==> src/rtl/adc_average_multi.sv <==
// adc_average_multi
//   Multi-channel boxcar averager in the ADC_CLK domain. It sums 2^L
//   consecutive samples on every channel in parallel and emits a rounded
//   mean per channel. The mean rounds half-up, toward +inf. L is latched
//   when a run starts. Runs are one-shot, or gap-free when CONT is held.
//
// Ports
//   ADC_CLK      sole clock, rising edge
//   RST          synchronous active-high reset
//   ADC_DATA_IN  packed samples, channel c at [c*ADC_WIDTH +: ADC_WIDTH]
//   DATA_SIGNED  1 = two's complement samples; latched at run start
//   LOG2_N_IN    requested L; latched at run start, clamped to MAX_LOG2_N
//   START        level; sampled only while idle
//   CONT         continuous request; sampled at each window end
//   AVE_OUT      registered per-channel mean, same packing as ADC_DATA_IN
//   DONE         one-cycle pulse when AVE_OUT is newly valid
//   BUSY         high while accumulating
module adc_average_multi #(
  parameter int ADC_WIDTH  = 12,
  parameter int NUM_CH     = 2,
  parameter int MAX_LOG2_N = 10,
  parameter int LOG2_WIDTH = 4
) (
  input  logic                          ADC_CLK,
  input  logic                          RST,
  input  logic [NUM_CH*ADC_WIDTH-1:0]   ADC_DATA_IN,
  input  logic                          DATA_SIGNED,
  input  logic [LOG2_WIDTH-1:0]         LOG2_N_IN,
  input  logic                          START,
  input  logic                          CONT,
  output logic [NUM_CH*ADC_WIDTH-1:0]   AVE_OUT,
  output logic                          DONE,
  output logic                          BUSY
);

  localparam int AW = ADC_WIDTH + MAX_LOG2_N + 1;
  localparam int CW = MAX_LOG2_N;

  typedef enum logic {S_IDLE, S_ACCUM} state_t;

  state_t                  state;
  logic [LOG2_WIDTH-1:0]   lat_l;
  logic                    lat_signed;
  logic [CW-1:0]           cnt;
  logic [CW-1:0]           cnt_last;
  logic [AW-1:0]           acc [NUM_CH];

  logic [LOG2_WIDTH-1:0]   l_clamp;
  logic [CW-1:0]           last_next;
  logic [AW-1:0]           half;
  logic                    win_end;
  logic [ADC_WIDTH-1:0]    smp [NUM_CH];
  logic [AW-1:0]           ext [NUM_CH];
  logic [AW-1:0]           sum [NUM_CH];
  logic [AW-1:0]           rnd [NUM_CH];
  logic [NUM_CH*ADC_WIDTH-1:0] ave_next;

  always_comb begin
    l_clamp = (LOG2_N_IN > LOG2_WIDTH'(MAX_LOG2_N)) ? LOG2_WIDTH'(MAX_LOG2_N)
                                                    : LOG2_N_IN;
    // Terminal count 2^L-1 is precomputed at run start so the window-end
    // compare is a plain equality.
    last_next = CW'((32'd1 << l_clamp) - 32'd1);
    half = '0;
    if (lat_l != '0) half = AW'(1) << (lat_l - LOG2_WIDTH'(1));
    win_end  = (cnt == cnt_last);
    ave_next = '0;
    for (int unsigned c = 0; c < NUM_CH; c++) begin
      smp[c] = ADC_DATA_IN[c*ADC_WIDTH +: ADC_WIDTH];
      ext[c] = lat_signed ? {{(AW-ADC_WIDTH){smp[c][ADC_WIDTH-1]}}, smp[c]}
                          : {{(AW-ADC_WIDTH){1'b0}}, smp[c]};
      // First sample of a window replaces the stale sum instead of adding.
      sum[c] = ((cnt == '0) ? '0 : acc[c]) + ext[c];
      rnd[c] = sum[c] + half;
      // Separate branches keep the arithmetic shift in a signed context.
      if (lat_signed)
        ave_next[c*ADC_WIDTH +: ADC_WIDTH] = ADC_WIDTH'($signed(rnd[c]) >>> lat_l);
      else
        ave_next[c*ADC_WIDTH +: ADC_WIDTH] = ADC_WIDTH'(rnd[c] >> lat_l);
    end
  end

  always_ff @(posedge ADC_CLK) begin
    if (RST) begin
      state      <= S_IDLE;
      lat_l      <= '0;
      lat_signed <= 1'b0;
      cnt        <= '0;
      cnt_last   <= '0;
      for (int unsigned c = 0; c < NUM_CH; c++) acc[c] <= '0;
      AVE_OUT    <= '0;
      DONE       <= 1'b0;
      BUSY       <= 1'b0;
    end else begin
      DONE <= 1'b0;
      case (state)
        S_IDLE: begin
          if (START) begin
            lat_l      <= l_clamp;
            lat_signed <= DATA_SIGNED;
            cnt_last   <= last_next;
            cnt        <= '0;
            state      <= S_ACCUM;
            BUSY       <= 1'b1;
          end
        end
        S_ACCUM: begin
          for (int unsigned c = 0; c < NUM_CH; c++) acc[c] <= sum[c];
          if (win_end) begin
            AVE_OUT <= ave_next;
            DONE    <= 1'b1;
            cnt     <= '0;
            if (!CONT) begin
              state <= S_IDLE;
              BUSY  <= 1'b0;
            end
          end else begin
            cnt <= cnt + CW'(1);
          end
        end
        default: begin
          state <= S_IDLE;
          BUSY  <= 1'b0;
        end
      endcase
    end
  end

endmodule

==> config.mk <==
export PLATFORM = ihp-sg13g2
export DESIGN_NAME = adc_average_multi
export DESIGN_NICKNAME = d
export VERILOG_FILES = /design/src/rtl/adc_average_multi.sv
export SDC_FILE = /design/constraint.sdc
export NUM_CORES = 1
export LEC_CHECK = 0
export BUFFER_PORTS_ARGS = -buffer_cell sg13g2_buf_4
export CAP_MARGIN = 20
export CORE_UTILIZATION = 50
export DETAILED_ROUTE_END_ITERATION = 16
export PLACE_DENSITY = 0.64
export SYNTH_ARGS = -nofsm -noshare
export SYNTH_HDL_FRONTEND = slang
export SYNTH_SLANG_ARGS = --single-unit
==> constraint.sdc <==
create_clock -name ADC_CLK -period 5.35 [get_ports ADC_CLK]
set_clock_uncertainty 0.1 [all_clocks]
set_input_delay 0.2675 -clock ADC_CLK [delete_from_list [all_inputs] [get_ports ADC_CLK]]
set_output_delay 0.2675 -clock ADC_CLK [all_outputs]
set_load 0.02 [all_outputs]
* Word-level counts from Yosys, hierarchy flattened
Memories as Yosys holds them, arrays and structs flattened. Cells that the tools add are included.
Cells by class: add/sub/neg operators 7, $lt $le $gt $ge 1, equal/unequal tests 4, shift-type cells 6, multiplexer cells 27, bitwise gates (word level) 3, reductions and logical operators 6
Operator list (number):
- $mux W23 | 7
- $add A23 B23 Y23 | 4
- $shr A23 B4 Y12 | 2
- $sshr A23 B4 Y12 | 2
- $mux W12 | 2
- $shl A1 B4 Y23 const A | 1
- $mux W10 | 2
- $pmux W10 S2 | 1
- $mux W1 | 12
- $add A10 B1 Y10 const B | 1
- $eq A10 B10 Y1 | 1
- $logic_not A10 Y1 | 1
- $shl A1 B4 Y10 const A | 1
- $sub A10 B1 Y10 const B | 1
- $gt A4 B4 Y1 const B | 1
- $mux W4 | 1
- $ne A2 B2 Y1 const B | 2
- $pmux W1 S2 | 2
- $reduce_and A2 Y1 | 2
- $reduce_bool A4 Y1 | 1
- $sub A4 B1 Y4 const B | 1
- $reduce_and A3 Y1 | 1
- $ne A2 B1 Y1 const B | 1
- $or A1 B1 Y1 | 2
- other kinds (2) | 2
Storage, ports and cells: register bits 52, bits in writable memories 46, input port bits 33, output and inout bits 26, word-level logic and storage cells 63, memories kept 1
Memory list:
- acc | depth 2, width 23, rd ports 2, clocked after Yosys merged registers in 0, write ports 2, line 46 | logic [AW-1:0] acc [NUM_CH];

* Longest topological paths before layout
Gate-level depths: netlist (run 1).
word-level depth 6, mapped depth 27, gate-level depth less buffers 16

* Least setup slack after synthesis (run 1)
No wires, ideal clock.
path kind input to register, start input ADC_DATA_IN[12], end register AVE_OUT[18], library setup time 0.138 ns, data arrival time 2.987 ns, required time 5.112 ns, path slack 2.125 ns, stages 24, buffers on the path 8, path through buf_2 > a21o_1 > a221oi_1 > o21ai_1 > a21oi_1 > mux2_1 > nor4_2 > buf_8 > a221oi_1 > or3_1 > buf_8 > a221oi_1 > buf_4 > o21ai_1 > buf_4 > a221oi_1 > buf_4 > buf_16 > nand3_1 > buf_4 > a221oi_1 > a22oi_1 > a21o_1 > a221oi_1
Between the ends: cells in the longest elaborated chain, start to end 5, elaborated cells on any way between the ends 6
RTL lines:
- start, declared | line 26 | input logic [NUM_CH*ADC_WIDTH-1:0] ADC_DATA_IN,
- $mux W23 * | line 70 | ext[c] = lat_signed ? {{(AW-ADC_WIDTH){smp[c][ADC_WIDTH-1]}}, smp[c]}
- $add A23 B23 Y23 * | line 73 | sum[c] = ((cnt == '0) ? '0 : acc[c]) + ext[c];
- $add A23 B23 Y23 * | line 74 | rnd[c] = sum[c] + half;
- $shr A23 B4 Y12 / $sshr A23 B4 Y12 (equally long branches) | line 79, 77
- $mux W12 * | line 76 | if (lat_signed)
- end signal, assigned | line 110 | AVE_OUT <= ave_next;
- end, declared | line 31 | output logic [NUM_CH*ADC_WIDTH-1:0] AVE_OUT,
Every way passes the cells marked *; elsewhere a longest branch is shown, timed or not. A chain may end at the register's enable or synchronous reset.

* Final worst setup path (run 1)
start register cnt[2], end register AVE_OUT[10]
Between the ends: cells in the longest elaborated chain, start to end 6, elaborated cells on any way between the ends 9
RTL lines:
- start, declared | line 44 | logic [CW-1:0] cnt;
- start signal, assigned | line 118 | cnt <= cnt + CW'(1);
- $logic_not A10 Y1 | line 73
- $mux W23 | line 73
- $add A23 B23 Y23 | line 73
- $add A23 B23 Y23 | line 74
- $shr A23 B4 Y12 / $sshr A23 B4 Y12 (equally long branches) | line 79, 77
- $mux W12 | line 76
Parallel ways exist; a longest one is shown, timed or not.

==> results of run 1 <==
## power by group
part / internal (W) / switching, W
combinational: 0.000213 / 0.000379
sequential: 0.00103 / 0.0000262
clock: 0.000457 / 0.000272
## synthesized netlist by cell type, drive strengths merged (17+ instances only)
master,count
a221oi,69
and3,36
inv,68
a21oi,186
nor3,70
xnor2,57
or2,31
or3,21
and2,52
or4,17
dfrbpq,97
buf,303
a22oi,38
a21o,44
nor2,247
nor2b,26
xor2,26
nand2b,42
o21ai,182
nand4,43
nor4,42
nand3,90
mux2,39
nand2,198
## state kept, by name, summed over array words and instances (netlist names)
| name | flops |
|---|---|
| AVE_OUT | 24 |
| acc | 46 |
| DONE | 1 |
| cnt | 10 |
| lat_signed | 1 |
| BUSY | 1 |
| lat_l | 3 |
| cnt_last | 10 |
| state | 1 |
## critical path: stages (launching register included)
cell and delay, ns:
dfrbpq_1 0.22, nor4_2 0.41, nand3_1 0.59, buf_8 0.21, buf_1 0.14, buf_1 0.15, and3_1 0.12, and4_1 0.11
a221oi_1 0.45, and2_1 0.24, a221oi_1 0.13, a221oi_1 0.43, nand4_1 0.27, a21oi_2 0.17, nand2_1 0.12, a22oi_1 0.15
a22oi_1 0.17, a221oi_1 0.19, o21ai_1 0.07, a21oi_1 0.08
## worst paths after layout
| check | slack (ns) | endpoint | start | cells after the start |
|---|---|---|---|---|
| hold reg to reg | 0.19 | BUSY | BUSY | 2 |
| hold / removal | 0.05 | cnt_last[6] | LOG2_N_IN[2] | 3 |
| setup / recovery | 0.68 | AVE_OUT[10] | cnt[2] | 19 |
| setup reg to reg | 0.68 | AVE_OUT[10] | cnt[2] | 19 |
## metal layers
| layer | vias to the layer above | track usage [%] | share of wire, % | wire (um) |
|---|---|---|---|---|
| Metal5 | - | 0 | 0.26 | 158 |
| Metal4 | 19 | 0.750 | 8.0 | 4810 |
| Metal3 | 696 | 19.6 | 45 | 27500 |
| Metal2 | 6760 | 29.0 | 46 | 28100 |
| Metal1 | 7171 | - | - | - |
## cells by family (layout without fill, tap and decap cells)
| family | count (synthesis) | in the layout |
|---|---|---|
| AO/OA/AOI/OAI | 519 | 519 |
| XOR/XNOR | 83 | 83 |
| multiplexers | 48 | 48 |
| AND/OR/NAND/NOR | 945 | 945 |
| flip-flops | 97 | 97 |
| buffers and inverters | 371 | 317 |
| other | 1 | 97 |
## layout make-up
type                            instances  area share, %
Tie cell                               97           2.84
Clock buffer                           17           3.02
Sequential cell                        97           19.1
Clock inverter                         15          0.329
Timing Repair Buffer                  217           8.11
Multi-Input combinational cell       1595           65.1
Inverter                               68           1.50
## per-stage QoR
stage	area (um^2)	std cells	hold WS (ns)	utilization, %
global route	24800	2106	0.0250	52.4
detailed placement	24000	2074	0.188	50.7
floorplan	25000	2160	0.181	-
global placement	24000	2074	0.184	50.7
CTS	24800	2106	0.0185	52.4
finish	24800	2106	0.0530	52.4
==> impl_metrics.yaml, run 1 <==
floorplan:
  start_util_pct: 51.3
  die_h_um: 255
  die_x_um: 255
  io_pins: 59
  core_mm2: 0.0474
  tapCellCount: 0
  dieArea_mm2: 0.0653
  row_count: 57
timing:
  rsz0062_at_grt: "no"
  tightest_slew_ns: 0.548
  hold_violations: 0
  slew-limit-headroom_pct: 78.2
  setup_viol: 0
  fin_crit_ns: 4.67
  finalSetupTns_ns: 0
  final_max_slew_viol_count: 0
  finalCritPeriodShare_pct: 87.3
  drv_fanout: 1
  setup_ws_ns: 0.680
  clock.fmax_mhz: 214
synth:
  synth.distinct_cells: 40
  synth_flop_cell: "dfrbpq_1"
  synth_simple_gate_area_share_pct: 35.1
  syn_area_per_cell_um2: 11.8
  synthMuxAreaShare_pct: 4.33
  syn_area_mm2: 0.0243
  synth_comb_area_leader: "simple AND/OR/NAND/NOR gates"
  yosysTopAreaCell: "dfrbpq_1"
  ys_seq_area_share_pct: 19.6
  synth_warnings: 1
  yosys-top-cells-area: "dfrbpq_1, nor2_1, o21ai_1, a21oi_1, nand2_1"
  synth_compound_area_share_pct: 22.0
  synth_top_area_share_pct: 19.6
  synthCells: 2064
  synth_xor_xnor_area_share_pct: 4.96
  synth_seq_cells: 97
power_and_ir_drop:
  power_density_mw_per_mm2: 95.6
  p_leak_nw: 1480
  fin_total_pwr_w: 0.00237
  ir_drop_mv: 3.11
routing:
  drt_wl_total_um: 60500
  firstDrtPassIters: 5
  drc: 0
  drtAntennaViolNets: 0
  wl_per_cell_um: 28.7
  drtIter0Drc: 975
  vias: 14646
  vias_per_cell: 6.95
worst_setup_path:
  cp_max_fo: 8
  worstPathRequired_ns: 5.43
  worstSetupEndpointType: "flop"
  critPathKind: "reg2reg"
  cp.arrival_ns: 4.75
  start_kind: "flop"
cts:
  holdBufCountCts: 0
  path_clk_slew_ns: 0.03
  numCtsBuffers: 17
  tritoncts: "done"
  clock_latency_ns: 0.30
  cts.sinks: 97
  htreeDepth: 4
  cts_max_path_buffers: 2
  cts_resized: 0
  cts_setup_buffers: 0
  cts_root_buffer: "buf_8"
job:
  cap_violations: 0
status:
  violations: "fanout limit"
  outcome: "finished with violations"
placed_design:
  hpwl_um: 49100
  place_congestion: 0.522
  io_buffers: 58
  dp_slack_ns: 0.718
finish:
  layout_commonest_cell: "nor2_1"
  multi_input_area_mm2: 0.0162
  regArea_mm2: 0.00475
  syn2layout_area_growth_pct: 2.17
  final_cell_mix: "nor2_1, nand2_1, o21ai_1"
  num_antenna_cells: 0
  fill_cells: 2942
  layout.nets: 2126
  drive_gt1_share_pct: 5.27
grt:
  grt_pass1_wl_um: 93700
  grt_antenna_before_repair: 0
  grt_start_max_net_pins: 17
  grt_overflow_total: 0
  grt_usage_pct: 12.1
  grt_pass1_vias: 13919
hold_path:
  hold_class: "in2reg"
Power figures use the tool's default switching activity.
==> inputs of run 2 (changes only) <==
--- a/config.mk
+++ b/config.mk
@@ -10,6 +10,7 @@
 export CORE_UTILIZATION = 50
 export DETAILED_ROUTE_END_ITERATION = 16
 export PLACE_DENSITY = 0.64
+export RECOVER_POWER = 50
 export SYNTH_ARGS = -nofsm -noshare
 export SYNTH_HDL_FRONTEND = slang
 export SYNTH_SLANG_ARGS = --single-unit
==> run 2 against run 1 <==
Against the previous run: the flow still finishes with violations (fanout limit); die area did not move; clock-buffer cell count unchanged; non-clock buffer count is the same; sequential share of layout area is 0.15 points higher; worst hold slack hardly changed; critical path depth unchanged; flip-flop and latch count did not move; register-to-register slack lost 0.03 ns; critical endpoint is now AVE_OUT[11]; fmax down 0.61%; worst setup slack lost 0.028 ns; first-iteration DRC count up 7.5%; global-route usage did not move.
==> impl_metrics.yaml, run 2 (same netlist as run 1, synthesis figures left out) <==
power_and_ir_drop:
  p_leak_nw: 1490
  ir_drop_mv: 3.14
  fin_total_pwr_w: 0.00237
  power_density_mw_per_mm2: 96.1
worst_setup_path:
  crit_start: "cnt[2]"
  worstReg2RegStart: "cnt[2]"
  worstPathRequired_ns: 5.44
  crit_path_max_incr_delay_ns: 0.60
  cp_max_fo: 8
  crit_slowest_cell: "nand3_1"
  worstSetupEndpointType: "flop"
  cp.arrival_ns: 4.79
  start_kind: "flop"
  critPathKind: "reg2reg"
  cp_common_cell: "a221oi_1"
  crit_path_cell_trace: "nor4_2 > nand3_1 > buf_8 > buf_1 > buf_1 > and3_1 > and4_1 > a221oi_1 > and2_1 > a221oi_1 > a221oi_1 > nand4_1 > a21oi_2 > nand2_2 > xor2_1 > and3_1 > a221oi_1 > a21oi_1 > and2_1"
grt:
  grt_antenna_before_repair: 0
  grt_pass1_vias: 13919
  grt_usage_pct: 12.1
  grt_start_max_net_pins: 17
  grt_pass1_wl_um: 93700
  grt_overflow_total: 0
cts:
  cts_max_path_buffers: 2
  htreeDepth: 4
  cts_setup_buffers: 0
  numCtsBuffers: 17
  clock_latency_ns: 0.30
  cts_root_buffer: "buf_8"
  cts_resized: 0
  tritoncts: "done"
  cts.sinks: 97
  holdBufCountCts: 0
  path_clk_slew_ns: 0.03
finish:
  layout_commonest_cell: "nor2_1"
  syn2layout_area_growth_pct: 1.39
  final_core_util_pct: 52.0
  fill_cells: 2954
  final_cell_mix: "nor2_1, nand2_1, buf_1"
  layout.cells.non_filler: 2106
  num_antenna_cells: 0
  reg.largest.list: "acc x46, AVE_OUT x24"
  layout.nets: 2126
  drive_gt1_share_pct: 4.04
  regMostFlops: "acc"
  largest_reg_flops: 46
timing:
  tightest_slew_ns: 0.556
  final_max_slew_viol_count: 0
  drv_fanout: 1
  finalCritPeriodShare_pct: 87.8
  hold_violations: 0
  setup_ws_ns: 0.651
  fin_crit_ns: 4.70
  slew-limit-headroom_pct: 77.8
  setup_viol: 0
  finalSetupTns_ns: 0
  clock.fmax_mhz: 213
  rsz0062_at_grt: "no"
routing:
  drt_wl_total_um: 60600
  vias: 14596
  drc: 0
  firstDrtPassIters: 5
  drtIter0Drc: 1048
  vias_per_cell: 6.93
  drtAntennaViolNets: 0
  wl_per_cell_um: 28.8
floorplan:
  start_util_pct: 51.3
  tapCellCount: 0
  row_count: 57
  io_pins: 59
  die_h_um: 255
  core_mm2: 0.0474
  dieArea_mm2: 0.0653
  die_x_um: 255
placed_design:
  io_buffers: 58
  place_congestion: 0.522
  hpwl_um: 49100
  placed_cells: 2074
  dp_slack_ns: 0.718
hold_path:
  hold_start: "LOG2_N_IN[2]"
  hold_class: "in2reg"
status:
  violations: "fanout limit"
  outcome: "finished with violations"
job:
  cap_violations: 0
[run 2: cell types whose count changed in the layout (fill, tap and decap cells not counted)]
| cell | previous run | this run |
|---|---|---|
| buf_4 | 58 | 32 |
| buf_1 | 157 | 183 |
[run 2: final timing paths]
kind / end / slack (ns) / cells past startpoint
max: AVE_OUT[11] / 0.65 / 19
min: cnt_last[4] / 0.05 / 3
max reg2reg: AVE_OUT[11] / 0.65 / 19
min reg2reg: BUSY / 0.19 / 2
[run 2: routing by layer]
layer	part of all wire [%]	global-route usage [%]	wire, um
Metal5	0.18	0	107
Metal2	47	29.0	28200
Metal4	8.0	0.750	4860
Metal3	45	19.6	27400
[run 2: final cells by class]
cell class	instances	area (um^2)	area share, %
timing repair buffer	217	1830	7.41
clock inverter	15	81.6	0.331
tie	97	704	2.86
clock buffer	17	749	3.04
sequential	97	4750	19.3
multi-input combinational	1595	16200	65.6
inverter	68	372	1.51
[run 2: where the power goes]
part | total (W) | internal, W | switching (W)
Clock | 0.000731 | 0.000457 | 0.000273
Sequential | 0.00105 | 0.00103 | 0.0000259
Combinational | 0.000585 | 0.000208 | 0.000377
Total | 0.00237 | 0.00169 | 0.000676
[run 2: metrics by stage]
step	area, um^2	hold slack (ns)
floorplan	25000	0.181
global placement	24000	0.184
detailed placement	24000	0.188
CTS	24800	0.0185
global route	24600	0.0250
finish	24600	0.0527
[run 2: worst max-delay path: cells and delay by family, from the launching register on]
family,cells,cell delay (ns)
buf+inv,3,0.51
xor+xnor,1,0.16
flops,1,0.22
simple gates,9,2.11
compound gates,6,1.50
==> inputs of run 3 (changes only) <==
--- a/config.mk
+++ b/config.mk
@@ -9,7 +9,7 @@
 export CAP_MARGIN = 20
 export CORE_UTILIZATION = 50
 export DETAILED_ROUTE_END_ITERATION = 16
-export PLACE_DENSITY = 0.64
+export PLACE_DENSITY = 0.67
 export RECOVER_POWER = 50
 export SYNTH_ARGS = -nofsm -noshare
 export SYNTH_HDL_FRONTEND = slang
==> run 3 against run 2 <==
Against the previous run: non-clock buffer count is 1 higher; worst hold slack lost 0.0076 ns; the run still ends with fanout limit unresolved; sequential power hardly changed; fmax rose by 1.9%; global-route usage shrank 0.14 points; cell area barely moved; via count about the same; combinational power hardly changed; critical path depth decreased by 1; clock-buffer cell count unchanged; worst setup slack improved by 0.088 ns; highest routed layer unchanged; flip-flop and latch count did not move.
==> impl_metrics.yaml, run 3 (same netlist as run 1, synthesis figures left out) <==
cts:
  numCtsBuffers: 17
  tritoncts: "done"
  cts.sinks: 97
  cts_resized: 0
  cts_setup_buffers: 0
  htreeDepth: 4
  clock_latency_ns: 0.30
  path_clk_slew_ns: 0.03
  cts_root_buffer: "buf_8"
  holdBufCountCts: 0
  cts_max_path_buffers: 2
timing:
  hold_violations: 0
  finalCritPeriodShare_pct: 86.2
  finalSetupTns_ns: 0
  fin_crit_ns: 4.61
  tightest_slew_ns: 0.584
  whs_ns: 0.0452
  drv_fanout: 1
  rsz0062_at_grt: "no"
  clock.fmax_mhz: 217
  slew-limit-headroom_pct: 76.7
  final_max_slew_viol_count: 0
  setup_viol: 0
routing:
  drc: 0
  firstDrtPassIters: 5
  vias_per_cell: 6.93
  drtAntennaViolNets: 0
  drtIter0Drc: 1172
  wl_per_cell_um: 28.5
  drt_wl_total_um: 60000
  vias: 14599
finish:
  drive_gt1_share_pct: 4.03
  syn2layout_area_growth_pct: 1.36
  regMostFlops: "acc"
  layout_commonest_cell: "nor2_1"
  fin_area_mm2: 0.0246
  num_antenna_cells: 0
  layout.nets: 2127
  reg.largest.list: "acc x46, AVE_OUT x24"
  final_cell_mix: "nor2_1, nand2_1, buf_1"
  largest_reg_flops: 46
worst_setup_path:
  cp_max_fo: 8
  crit_path_max_incr_delay_ns: 0.46
  cp_common_cell: "a221oi_1"
  worstPathRequired_ns: 5.41
  crit_path_cell_trace: "nor4_2 > and3_1 > buf_1 > nand3_1 > nand4_1 > a22oi_1 > nor4_2 > a221oi_1 > or3_1 > a221oi_1 > o21ai_1 > a221oi_1 > buf_1 > nand3_1 > a221oi_1 > a22oi_1 > a21o_1 > a221oi_1"
  cp.arrival_ns: 4.67
  critPathKind: "reg2reg"
  crit_slowest_cell: "a221oi_1"
  cp_top_family: "compound AO/OA/AOI/OAI gates"
  worstSetupEndpointType: "flop"
  path_buf_inv: 2
  start_kind: "flop"
power_and_ir_drop:
  fin_total_pwr_w: 0.00237
  p_leak_nw: 1500
  ir_drop_mv: 2.49
  power_density_mw_per_mm2: 96.3
placed_design:
  io_buffers: 58
  hpwl_um: 48600
  place_congestion: 0.538
  placed_area_mm2: 0.0240
grt:
  grt_start_max_net_pins: 17
  grt_pass1_vias: 13937
  grt_pass1_wl_um: 92900
  grt_antenna_before_repair: 0
  grt_overflow_total: 0
  grt_usage_pct: 12.0
floorplan:
  start_util_pct: 51.3
  die_h_um: 255
  io_pins: 59
  tapCellCount: 0
  row_count: 57
  die_x_um: 255
  core_mm2: 0.0474
  dieArea_mm2: 0.0653
hold_path:
  hold_class: "in2reg"
status:
  violations: "fanout limit"
  outcome: "finished with violations"
job:
  cap_violations: 0
[run 3: worst paths after layout]
path,cells past startpoint,endpoint,slack [ns],start
worst max-delay path,18,AVE_OUT[18],0.74,cnt[2]
worst min-delay path,3,cnt_last[6],0.05,LOG2_N_IN[2]
worst max register to register,18,AVE_OUT[18],0.74,cnt[2]
worst min register to register,2,BUSY,0.19,BUSY
[run 3: metrics by stage]
step,setup slack [ns],util [%],std cells
2_1_floorplan,2.12,-,2160
3_3_place_gp,0.964,50.6,2075
3_5_place_dp,0.867,50.6,2075
4_1_cts,0.838,52.4,2107
5_1_grt,0.408,52.0,2107
6_report,0.739,52.0,2107
[run 3: worst register-to-register path, stage delays in order (launching register included)]
cell and delay [ns]:
dfrbpq_1 0.22, nor4_2 0.37, and3_1 0.35, buf_1 0.21, nand3_1 0.12, nand4_1 0.09, a22oi_1 0.12, nor4_2 0.26
a221oi_1 0.20, or3_1 0.25, a221oi_1 0.46, o21ai_1 0.30, a221oi_1 0.36, buf_1 0.24, nand3_1 0.21, a221oi_1 0.18
a22oi_1 0.13, a21o_1 0.15, a221oi_1 0.14
[run 3: metal layers]
| metal | global-route usage, % | wire length, um | share of wire (%) |
|---|---|---|---|
| Metal5 | 0 | 124 | 0.21 |
| Metal4 | 0.485 | 3990 | 6.6 |
| Metal3 | 19.2 | 27100 | 45 |
| Metal2 | 29.1 | 28700 | 48 |
[run 3: layout make-up]
type                            count  area, um^2
Fill cell                        2914       22700
Inverter                           68         372
Sequential cell                    97        4750
Timing Repair Buffer              218        1820
Tie cell                           97         704
Clock inverter                     15        81.6
Multi-Input combinational cell   1595       16200
Clock buffer                       17         749
[run 3: where the power goes]
group	switching (W)	total, W	internal [W]
combinational	0.000379	0.000586	0.000207
sequential	0.0000259	0.00105	0.00103
clock	0.000276	0.000734	0.000457
